`src/rtl/serial_adder_sub.sv`:
```
// Bit-serial adder/subtractor: one full-adder cell and a carry flip-flop process
// a WIDTH-bit operand pair LSB-first, one bit per clock, with a start/done handshake.
module serial_adder_sub #(
    parameter int WIDTH = 8
) (
    input  logic             clk,
    input  logic             rst,
    input  logic             start,
    input  logic             mode,
    input  logic [WIDTH-1:0] a,
    input  logic [WIDTH-1:0] b,
    input  logic             cin,
    output logic             busy,
    output logic             done,
    output logic [WIDTH-1:0] sum,
    output logic             cout,
    output logic             ovf
);

    localparam int CW = $clog2(WIDTH) + 1;
    localparam logic [CW-1:0] LAST = CW'(WIDTH - 1);

    typedef enum logic [1:0] {IDLE, RUN, DONE} state_t;

    state_t           state_q, state_d;
    logic [CW-1:0]    cnt_q, cnt_d;
    logic [WIDTH-1:0] a_sh_q, a_sh_d;
    logic [WIDTH-1:0] b_sh_q, b_sh_d;
    logic [WIDTH-1:0] res_q, res_d;
    logic [WIDTH-1:0] sum_q, sum_d;
    logic             carry_q, carry_d;
    logic             cout_q, cout_d;
    logic             ovf_q, ovf_d;

    logic [7:0]       minterm;
    logic             fa_s, fa_c;
    logic [WIDTH-1:0] res_next;

    // Full-adder cell built from a one-hot decode of {a, b, carry}.
    always_comb begin
        minterm  = 8'd1 << {a_sh_q[0], b_sh_q[0], carry_q};
        fa_s     = minterm[1] | minterm[2] | minterm[4] | minterm[7];
        fa_c     = minterm[3] | minterm[5] | minterm[6] | minterm[7];
        res_next = {fa_s, res_q[WIDTH-1:1]};
    end

    always_comb begin
        state_d = state_q;
        cnt_d   = cnt_q;
        a_sh_d  = a_sh_q;
        b_sh_d  = b_sh_q;
        res_d   = res_q;
        sum_d   = sum_q;
        carry_d = carry_q;
        cout_d  = cout_q;
        ovf_d   = ovf_q;
        case (state_q)
            IDLE: begin
                if (start) begin
                    // Subtraction is a + ~b + ~cin, so cout reads as "no borrow".
                    a_sh_d  = a;
                    b_sh_d  = mode ? ~b : b;
                    carry_d = mode ? ~cin : cin;
                    cnt_d   = '0;
                    state_d = RUN;
                end
            end
            RUN: begin
                res_d   = res_next;
                a_sh_d  = a_sh_q >> 1;
                b_sh_d  = b_sh_q >> 1;
                carry_d = fa_c;
                cnt_d   = cnt_q + CW'(1);
                if (cnt_q == LAST) begin
                    // carry_q here is the carry into the MSB.
                    sum_d   = res_next;
                    cout_d  = fa_c;
                    ovf_d   = fa_c ^ carry_q;
                    state_d = DONE;
                end
            end
            DONE:    state_d = IDLE;
            default: state_d = IDLE;
        endcase
    end

    always_ff @(posedge clk) begin
        if (rst) begin
            state_q <= IDLE;
            cnt_q   <= '0;
            a_sh_q  <= '0;
            b_sh_q  <= '0;
            res_q   <= '0;
            sum_q   <= '0;
            carry_q <= 1'b0;
            cout_q  <= 1'b0;
            ovf_q   <= 1'b0;
        end else begin
            state_q <= state_d;
            cnt_q   <= cnt_d;
            a_sh_q  <= a_sh_d;
            b_sh_q  <= b_sh_d;
            res_q   <= res_d;
            sum_q   <= sum_d;
            carry_q <= carry_d;
            cout_q  <= cout_d;
            ovf_q   <= ovf_d;
        end
    end

    assign busy = (state_q == RUN);
    assign done = (state_q == DONE);
    assign sum  = sum_q;
    assign cout = cout_q;
    assign ovf  = ovf_q;

endmodule

```
`config.mk`:
```
export PLATFORM = asap7
export DESIGN_NAME = serial_adder_sub
export DESIGN_NICKNAME = d
export VERILOG_FILES = /design/src/rtl/serial_adder_sub.sv
export SDC_FILE = /design/constraint.sdc
export NUM_CORES = 1
export LEC_CHECK = 0
export ABC_AREA = 1
export BUFFER_PORTS_ARGS = -buffer_cell BUFx2_ASAP7_75t_R
export CORE_AREA = 1 1 8.9 9.1
export CORNER = WC
export DETAILED_ROUTE_END_ITERATION = 8
export DIE_AREA = 0 0 9.9 10.1
export PLACE_DENSITY = 0.73
export SYNTH_ARGS = -nofsm -noshare
export SYNTH_HDL_FRONTEND = slang
export SYNTH_SLANG_ARGS = --single-unit
```
`constraint.sdc`:
```
# times in ps, capacitances in fF
create_clock -name clk -period 330 [get_ports clk]
set_input_delay 0 -clock clk [delete_from_list [all_inputs] [get_ports clk]]
set_output_delay 0 -clock clk [all_outputs]
set_load 5 [all_outputs]
```
; ---- After elaboration in Yosys (flattened, before gate mapping)
; Cells that the tools add are included.
[op_classes]
add_sub_neg = 1
muxes = 13
shifts = 1
n_bitwise = 9
n_eq_ne = 5
n_reduce_logical = 5
[ops]
columns = cell, n
row1 = $pmux W8 S2, 2
row2 = $mux W8, 3
row3 = $not A8 Y8, 1
row4 = $pmux W4 S2, 1
row5 = $shl A1 B3 Y8 const A, 1
row6 = $or A1 B1 Y1, 6
row7 = $reduce_and A2 Y1, 3
row8 = $add A4 B1 Y4 const B, 1
row9 = $eq A4 B3 Y1 const B, 1
row10 = $mux W2, 2
row11 = $mux W4, 1
row12 = $pmux W2 S2, 1
row13 = $eq A2 B1 Y1 const B, 1
row14 = $eq A2 B2 Y1 const B, 1
row15 = $logic_not A2 Y1, 1
row16 = $mux W1, 2
row17 = $ne A2 B1 Y1 const B, 1
row18 = $ne A2 B2 Y1 const B, 1
row19 = $pmux W1 S2, 1
row20 = $reduce_bool A2 Y1, 1
row21 = $not A1 Y1, 1
row22 = $xor A1 B1 Y1, 1
[word_totals]
word_cells = 43
in_bits = 21
regBits = 41

; ---- Longest topological paths before layout
; Gate-level depths: netlist of run 1.
[logic_depth]
ltp_word = 5
ltp_mapped = 7
depth_no_buf = 6

; ---- Worst setup path before layout of run 1
; OpenSTA, ideal clock, no wires.
[synth_timing]
kind = register -> register
startpoint = register state_q[1]
endpoint = register cout_q, in the netlist cout
setup_slack_ps = -2.5
path_buffers = 1
t_required_ps = 300.1
path_stages_with_launch = 7
arrival_time_ps = 302.5
synth_period_minus_slack_ps = 332.5
cell_sequence = DFFHQNx1 -> NAND2x2 -> INVx4 -> NAND3x2 -> BUFx6f -> OAI21x1 -> NOR2x2
[synth_between]
elab_chain_len = 2
[synth_rtl]
columns = element, line
row1 = start: declaration, 25  ; state_t state_q, state_d;
row2 = start signal: assignment, 99  ; state_q <= state_d;
row3 = $eq A2 B1 Y1, 57  ; case (state_q)
row4 = $reduce_and A2 Y1 (no line), n/a
row5 = end signal: assignment, 106  ; cout_q <= cout_d;
row6 = end: declaration, 32  ; logic cout_q, cout_d;
; Every way passes these cells.
; A chain may end at the register's enable or synchronous reset.

; ---- Worst setup path after layout of run 1
[layout_timing]
startpoint = register b_sh_q[0]
endpoint = register res_q[7]
[layout_between]
elab_chain_len = 4
[layout_rtl]
columns = element, line
row1 = start: declaration, 28  ; logic [WIDTH-1:0] b_sh_q, b_sh_d;
row2 = start signal: assignment, 102  ; b_sh_q <= b_sh_d;
row3 = $shl A1 B3 Y8 (*), 41  ; minterm = 8'd1 << {a_sh_q[0], b_sh_q[0], carry_q};
row4 = $or A1 B1 Y1 (2 in series), 42  ; fa_s = minterm[1] | minterm[2] | minterm[4] | minterm[7];
row5 = $or A1 B1 Y1 (*), 42
row6 = end signal: assignment, 103  ; res_q <= res_d;
row7 = end: declaration, 29  ; logic [WIDTH-1:0] res_q, res_d;
; Every way passes the cells marked *; elsewhere a longest branch is shown, timed or not.

==> results.toml, run 1 <==
[outcome]
status = "completed"

[setup_path]
crit_family = "flip-flops"
ff2ff_setup_slack_ps = 13
max_stage_delay_ps = 92
required_ps = 389
arrival_ps = 376
path_class = "flip-flop to flip-flop"
cp-start-kind = "flip-flop"
slowest_stage = "DFFHQNx1"
r2r-start = "b_sh_q[0]"
end_kind = "flip-flop"
reg2regPathDepth = 5
path_buf_inv = 2
r2r_end = "res_q[7]"
path_cells = "INVx1, FAx1, INVx1, OA21x2, OA21x2"
crit_fanout = 2

[finish]
syn2layout_area_growth_pct = 27.49
fillers = 331
final_common_cell = "BUFx2"
layout-drive-gt1-share_pct = 52.26
stdcell_area_sq_um = 37.94
final_cells = 368
nNetsFinal = 331
n_antenna_cell = 0
final_cell_mix = "BUFx2, DFFHQNx1, INVx1, OA21x2"

[detailed_routing]
wl_m2_um = 175
wl_per_cell_um = 1.242
vias = 2041
wl_m3_um = 225
first_pass_iters = 2
wl_um = 457
wl_m4_um = 39
antenna_violating_nets_post_route = 0
drtIter0Drc = 55
vias_per_cell = 5.546
remaining_drc_errors = 0

[yosys]
synth_nets = 245
netlist_top_cells_area = "DFFHQNx1, OA21x2, AOI21x1, OAI21x1, INVx1"
postSynthCellCount = 223
synth_warnings = 1
ys_types = 27
ys_seq_area_share_pct = 39.20
avgSynthCellArea_sq_um = 0.1334
synth_seq_cells = 40
netlist_area_sq_um = 29.76
yosysTopAreaCell = "DFFHQNx1"
synth_top_cell_area_share_pct = 39.20

[hold_path]
min_from = "b[4]"
min_path_type = "primary input to flip-flop"
holdPathStages = 5
worstHoldEndpoint = "b_sh_q[4]"

[grt]
grt_usage_pct = 6.226
grt_first_pass_wirelength_um = 810
grt_pass1_vias = 2047
grt_overflow = 0
grt_max_degree = 24

[die]
die_area_sq_um = 99.99
die_w_um = 9.900
core_sq_um = 61.31
rows = 29
io_pins = 33
start_util_pct = 48.54
die_h_um = 10.10

[sta]
worst_pin_slew_ps = 161.4
slew_headroom_pct = 49.55
fin_skew_ps = 8.989
period_minus_slack_ps = 316.7
rsz0062_at_grt = "yes"
drv_slew = 0
fin_crit_sh_pct = 95.97
final-hold-violation-count = 0
finalSetupViolCount = 0
finalSetupTns_ps = 0
final.setup.worst_slack_ps = 13.31
timing.fmax_ghz = 3.158

[placed_design]
post_dp_cell_area_sq_um = 33.99
dpl.hpwl_um = 314.7
gp_congestion = 0.5181
dp.cells = 316
port-buffer-count = 32
dp_slack_ps = 11.95

[clock_tree]
cts.clk_slew.worst_paths_ps = 61
cts_buffers = 5
root_buffer = "BUFx2"
clock_path_buffers = 2
cts.sinks = 40
clk_latency_ps = 79
cts_tree = "done"
cts.htree.levels = 2

[power]
cellPowerDensity_nw_per_um2 = 6223
vdd.ir_drop.worst_mv = 1.635
p_leak_nw = 445.3

[flow_run]
maxCapViolations = 0
[area by class of cell]
type                            instances  area (sq um)  share of cell area, %
Clock buffer                            7        0.5978                  1.576
Clock inverter                          1       0.07290                 0.1922
Inverter                               34         1.575                  4.151
Multi-Input combinational cell        136         15.41                  40.62
Sequential cell                        40         11.66                  30.75
Tap cell                               58         1.691                  4.458
Timing Repair Buffer                   92         6.926                  18.26
[where the power goes]
part	total [mW]	internal (mW)	switching [mW]
sequential	0.122	0.120	0.00247
clock	0.0582	0.0218	0.0364
combinational	0.0556	0.0282	0.0271
[cells in the mapped netlist]
cell type / number
AND2x2: 15
AND3x1: 2
AO21x1: 11
AOI211x1: 3
AOI21x1: 15
AOI22x1: 6
BUFx2: 9
BUFx3: 2
BUFx6f: 2
DFFHQNx1: 40
FAx1: 1
INVx1: 32
INVx3: 1
INVx4: 1
NAND2x1: 15
NAND2x2: 1
NAND3x1: 1
NAND3x2: 1
NOR2x1: 8
NOR2x2: 8
NOR3x1: 2
OA211x2: 1
OA21x2: 23
OAI21x1: 13
OR2x2: 1
XNOR2x2: 3
XOR2x2: 6
[layer usage]
metal	vias to the layer above	track usage (%)	share of wire [%]
M1	878	-	-
M2	1074	11.81	38
M3	71	13.27	49
M4	18	3.041	8.5
M5	0	2.200	3.5
M6	0	0	0
M7	-	0	0
[worst max path at each step]
stage / from / to / slack [ps] / depth (start not counted)
6_report: b_sh_q[0] / res_q[7] / 13 / 5
5_1_grt: state_q[0] / sum[7] / -3 / 6
4_1_cts: state_q[0] / busy / 2 / 5
3_5_place_dp: state_q[0] / sum[7] / 12 / 6
3_3_place_gp: state_q[0] / cnt_q[3] / 16 / 6
2_1_floorplan: state_q[1] / cout / 0.2 / 6
[state kept, by name, summed over array words and instances (netlist names)]
name	count
cnt_q	4
res_q	7
b_sh_q	8
carry_q	1
ovf	1
sum	8
a_sh_q	8
cout	1
state_q	2
[stage by stage]
step	power, mW	utilization, %	hold slack (ps)
detailed placement	0.1745	55.43	39.45
global route	0.2429	61.88	3.212
global placement	0.1742	55.43	38.46
finish	0.2361	61.88	6.975
floorplan	0.1657	-	9.518
CTS	0.2363	61.83	4.027
[cell families (layout without fill, tap and decap cells)]
kind of cell / after synthesis / after routing / share of synthesized area, %
xor+xnor: 9 / 9 / 4.851
flops: 40 / 40 / 39.20
compound gates: 72 / 72 / 27.19
simple gates: 54 / 54 / 19.06
fa+ha+maj: 1 / 1 / 0.6859
buf+inv: 47 / 134 / 9.015
[worst reg2reg max path: cells and delay by family (launching register included)]
family	cells	stage delay (ps)
adder cells (fa/ha/maj)	1	76
buffers and inverters	2	60
AO/OA/AOI/OAI	2	68
flip-flops	1	92
[what timing repair did]
item | in CTS | in global routing
endpoints found under the setup margin | 1 | 10
pin swaps | 0 | 3
endpoints found under the hold margin | 18 | 0
hold buffers | 42 | 0
setup buffers | 2 | 0
gates resized for setup | 2 | 2
Note: power is estimated with default switching activity, not from simulation.
==> inputs of run 2 (changes only) <==
- GPL_TIMING_DRIVEN: default -> 0
==> run 2 against run 1 <==
- combinational power increased by 2%
- worst hold slack worse by 2.0 ps
- sequential share of layout area down 0.67 points
- via count rose by 2.4%
- clock power is 24% higher
- core utilization grew 1.4 points
- first-iteration DRC count is 16% lower
==> results.toml, run 2 (synthesized netlist as in run 1, its figures left out) <==
[outcome]
status = "completed"

[setup_path]
ff2ff_setup_slack_ps = 10
r2r_end = "cnt_q[0]"
reg2regPathDepth = 6
r2r-start = "state_q[0]"
crit_fanout = 10
path_class = "flip-flop to flip-flop"
slowest_stage = "DFFHQNx1"
path_cells = "INVx3, BUFx2, OAI21x1, BUFx2, OA211x2, BUFx2"
end_kind = "flip-flop"
crit_family = "buffers and inverters"
max_stage_delay_ps = 94
timing.critical_path.mode_cell = "BUFx2"
cp-start-kind = "flip-flop"
path_buf_inv = 4
arrival_ps = 382
cp.depth = 6
required_ps = 392

[grt]
grt_first_pass_wirelength_um = 849
grt_usage_pct = 6.450
grt_overflow = 0
grt_max_degree = 13
grt_pass1_vias = 2008

[sta]
slew_headroom_pct = 65.83
drv_slew = 0
holdWs_ps = 5.021
finalSetupViolCount = 0
period_minus_slack_ps = 320.3
final-hold-violation-count = 0
rsz0062_at_grt = "no"
finalSetupTns_ps = 0
worst_pin_slew_ps = 109.3
fin_crit_sh_pct = 97.05
fin_skew_ps = 7.779
final.setup.worst_slack_ps = 9.747
timing.fmax_ghz = 3.123

[power]
cellPowerDensity_nw_per_um2 = 6474
vdd.ir_drop.worst_mv = 1.984
p_leak_nw = 465.4

[die]
io_pins = 33
die_area_sq_um = 99.99
die_h_um = 10.10
start_util_pct = 48.54
core_sq_um = 61.31
die_w_um = 9.900
rows = 29

[finish]
stdcell_area_sq_um = 38.78
layout-drive-gt1-share_pct = 53.02
multi_input_area_sq_um = 15.47
n_antenna_cell = 0
syn2layout_area_growth_pct = 30.33
seq_area_sq_um = 11.66
final_common_cell = "BUFx2"
nNetsFinal = 336
final_cell_mix = "BUFx2, DFFHQNx1, INVx1, OA21x2"
fillers = 312

[hold_path]
holdPathStages = 5
min_from = "b[3]"
min_path_type = "primary input to flip-flop"
worstHoldEndpoint = "b_sh_q[3]"

[detailed_routing]
vias_per_cell = 5.601
vias = 2089
first_pass_iters = 2
remaining_drc_errors = 0
antenna_violating_nets_post_route = 0
drtIter0Drc = 46
wl_um = 476
wl_per_cell_um = 1.276

[placed_design]
dpl.hpwl_um = 329.5
port-buffer-count = 30
dp_slack_ps = -23.81
gp_congestion = 0.5072
post_dp_cell_area_sq_um = 33.64

[clock_tree]
cts_buffers = 5
clock_path_buffers = 2
cts.clk_slew.worst_paths_ps = 53
cts_tree = "done"
clk_latency_ps = 80
cts.htree.levels = 2
cts.sinks = 40
root_buffer = "BUFx2"

[flow_run]
maxCapViolations = 0
-- run 2: how the worst max path moves through the flow --
stage,start,endpoint,slack (ps)
after floorplan,state_q[1],cout,0.2
after global placement,state_q[1],ovf,-23
after detailed placement,state_q[1],sum[7],-24
after CTS,state_q[0],a_sh_q[6],0.7
after global routing,state_q[0],busy,0.5
final,state_q[0],cnt_q[0],10
-- run 2: timing repair --
action                     in CTS  in global routing
setup buffers                   8                  4
pin swaps                       1                  2
hold buffers                   42                  0
resized for setup               5                  4
hold endpoints to repair       20                  0
gates cloned                    0                  0
setup endpoints to repair      13                 15
-- run 2: stage by stage --
stage | cells | power (mW) | utilization, %
after global routing | 373 | 0.2585 | 63.26
after CTS | 369 | 0.2504 | 62.52
after floorplan | 223 | 0.1657 | -
final | 373 | 0.2511 | 63.26
after detailed placement | 311 | 0.1730 | 54.86
after global placement | 311 | 0.1725 | 54.86
-- run 2: cell type report --
class	count	share of cell area, %
well taps	58	4.361
plain buffers	13	3.459
repair buffers	84	15.90
clock buffers	8	2.293
flip-flops and latches	40	30.08
inverters	34	4.023
multi-input cells	136	39.89
-- run 2: layer usage --
| metal | vias to the layer above | track usage [%] | wire, um |
|---|---|---|---|
| M7 | - | 0 | 0 |
| M6 | 0 | 0 | 0 |
| M5 | 0 | 1.941 | 13 |
| M4 | 17 | 2.879 | 39 |
| M3 | 71 | 13.31 | 240 |
| M2 | 1113 | 13.28 | 183 |
| M1 | 888 | - | - |
-- run 2: where the power goes --
| group | internal, mW | switching [mW] | leakage, nW |
|---|---|---|---|
| Sequential | 0.120 | 0.00258 | 107 |
| Combinational | 0.0288 | 0.0274 | 343 |
| Clock | 0.0363 | 0.0359 | 15.1 |
-- run 2: tightest hold or removal path: cells and delay by family --
family / cells / cell delay [ps]
buffers and inverters: 2 / 43
xor gates and xnor gates: 1 / 40
AOI/OAI and AO/OA: 2 / 29
==> inputs of run 3 (changes only) <==
- CORE_AREA: 1 1 8.9 9.1 -> 1 1 7.7 10.5
- DIE_AREA: 0 0 9.9 10.1 -> 0 0 8.7 11.5
==> run 3 against run 2 <==
- final cell count up 2.7%
- critical endpoint is now res_q[3]
- critical path depth unchanged
- critical path type unchanged
- non-clock buffer count unchanged
- combinational power is 2% lower
- first-iteration DRC count decreased by 24%
==> results.toml, run 3 (synthesized netlist as in run 1, its figures left out) <==
[finish]
final_cells = 383
fillers = 325
nNetsFinal = 336
final_cell_mix = "BUFx2, DFFHQNx1, INVx1, OA21x2"
n_antenna_cell = 0
syn2layout_area_growth_pct = 30.52
layout-drive-gt1-share_pct = 53.65
final_common_cell = "BUFx2"

[detailed_routing]
first_pass_iters = 4
antenna_violating_nets_post_route = 0
wl_m3_um = 272
wl_um = 501
vias_per_cell = 5.488
vias = 2102
drtIter0Drc = 35
wl_per_cell_um = 1.308
wl_m2_um = 174
remaining_drc_errors = 0
wl_m4_um = 32

[sta]
final-hold-violation-count = 0
timing.fmax_ghz = 3.116
holdWs_ps = 2.940
drv_slew = 0
rsz0062_at_grt = "yes"
fin_skew_ps = 7.486
worst_pin_slew_ps = 108.9
fin_crit_sh_pct = 97.25
finalSetupTns_ps = 0
period_minus_slack_ps = 320.9
slew_headroom_pct = 65.96
finalSetupViolCount = 0

[setup_path]
r2r-start = "state_q[0]"
required_ps = 389
r2r_end = "res_q[3]"
cp-start-kind = "flip-flop"
ff2ff_setup_slack_ps = 9
startpoint = "state_q[0]"
slowest_stage = "DFFHQNx1"
reg2regPathDepth = 6
path_cells = "INVx3, NAND2x2, BUFx2, BUFx2, OA21x2, OA21x2"
path_class = "flip-flop to flip-flop"
end_kind = "flip-flop"
max_stage_delay_ps = 95
crit_fanout = 10
arrival_ps = 380

[placed_design]
port-buffer-count = 30
dp.cells = 321
gp_congestion = 0.4879
dpl.hpwl_um = 335.4

[clock_tree]
cts.clk_slew.worst_paths_ps = 56
clk_latency_ps = 79
cts_buffers = 5
cts.htree.levels = 2
cts.sinks = 40
cts_tree = "done"
clock_path_buffers = 2
root_buffer = "BUFx2"

[die]
start_util_pct = 48.80
core_sq_um = 60.97
die_h_um = 11.50
die_w_um = 8.700
die_area_sq_um = 100.1
rows = 34
io_pins = 33

[hold_path]
min_path_type = "primary input to flip-flop"
worstHoldEndpoint = "b_sh_q[3]"
min_from = "b[3]"
holdPathStages = 5

[power]
cellPowerDensity_nw_per_um2 = 6031
total_power_mw = 0.2343
vdd.ir_drop.worst_mv = 1.732
p_leak_nw = 462.7

[grt]
grt_overflow = 0
grt_max_degree = 12
grt_usage_pct = 6.395
grt_first_pass_wirelength_um = 847
grt_pass1_vias = 2124

[outcome]
status = "completed"

[flow_run]
maxCapViolations = 0
[run 3: stage by stage]
step / setup slack, ps / utilization, % / instance area, sq um
floorplan: 0.1657 / - / 29.76
global placement: -25.35 / 55.64 / 33.93
detailed placement: -26.66 / 55.64 / 33.93
CTS: 1.403 / 62.67 / 38.21
global route: -0.4758 / 63.70 / 38.84
finish: 9.081 / 63.70 / 38.84
[run 3: how the worst max path moves through the flow]
| stage | cells past startpoint | end |
|---|---|---|
| 6_report | 6 | res_q[3] |
| 2_1_floorplan | 6 | cout |
| 3_3_place_gp | 6 | ovf |
| 5_1_grt | 6 | res_q[7] |
| 3_5_place_dp | 6 | cout |
| 4_1_cts | 5 | busy |
[run 3: worst max-delay path, delay by kind of cell, from the launching register on]
kind | cells | cell delay, ps
buffers and inverters | 3 | 104
AO/OA/AOI/OAI | 2 | 74
flip-flops | 1 | 95
AND/OR/NAND/NOR | 1 | 25
[run 3: cell type report]
| class | count | area, sq um | area share [%] |
|---|---|---|---|
| inverter | 34 | 1.589 | 4.092 |
| tap | 68 | 1.983 | 5.105 |
| sequential | 40 | 11.66 | 30.03 |
| buffer | 13 | 1.181 | 3.041 |
| clock buffer | 8 | 0.6269 | 1.614 |
| timing repair buffer | 84 | 6.328 | 16.29 |
| multi-input combinational | 136 | 15.47 | 39.83 |
[run 3: layer usage]
metal	track usage, %	share of wire (%)	up-vias
M7	0	0	-
M6	0	0	0
M5	2.376	4.2	0
M4	2.611	6.4	21
M3	14.51	54	72
M2	11.40	35	1121
M1	-	-	888
[run 3: timing repair]
item | in CTS | in global routing
pin swaps | 1 | 1
hold buffers | 37 | 3
gates cloned | 1 | 0
endpoints found under the setup margin | 17 | 9
gates resized for setup | 2 | 8
hold endpoints to repair | 19 | 3
setup buffers | 10 | 3
[run 3: report_power, final]
group / total (mW) / switching [mW] / internal [mW]
Sequential: 0.123 / 0.00279 / 0.120
Clock: 0.0561 / 0.0351 / 0.0210
Combinational: 0.0556 / 0.0272 / 0.0281
Total: 0.234 / 0.0651 / 0.169
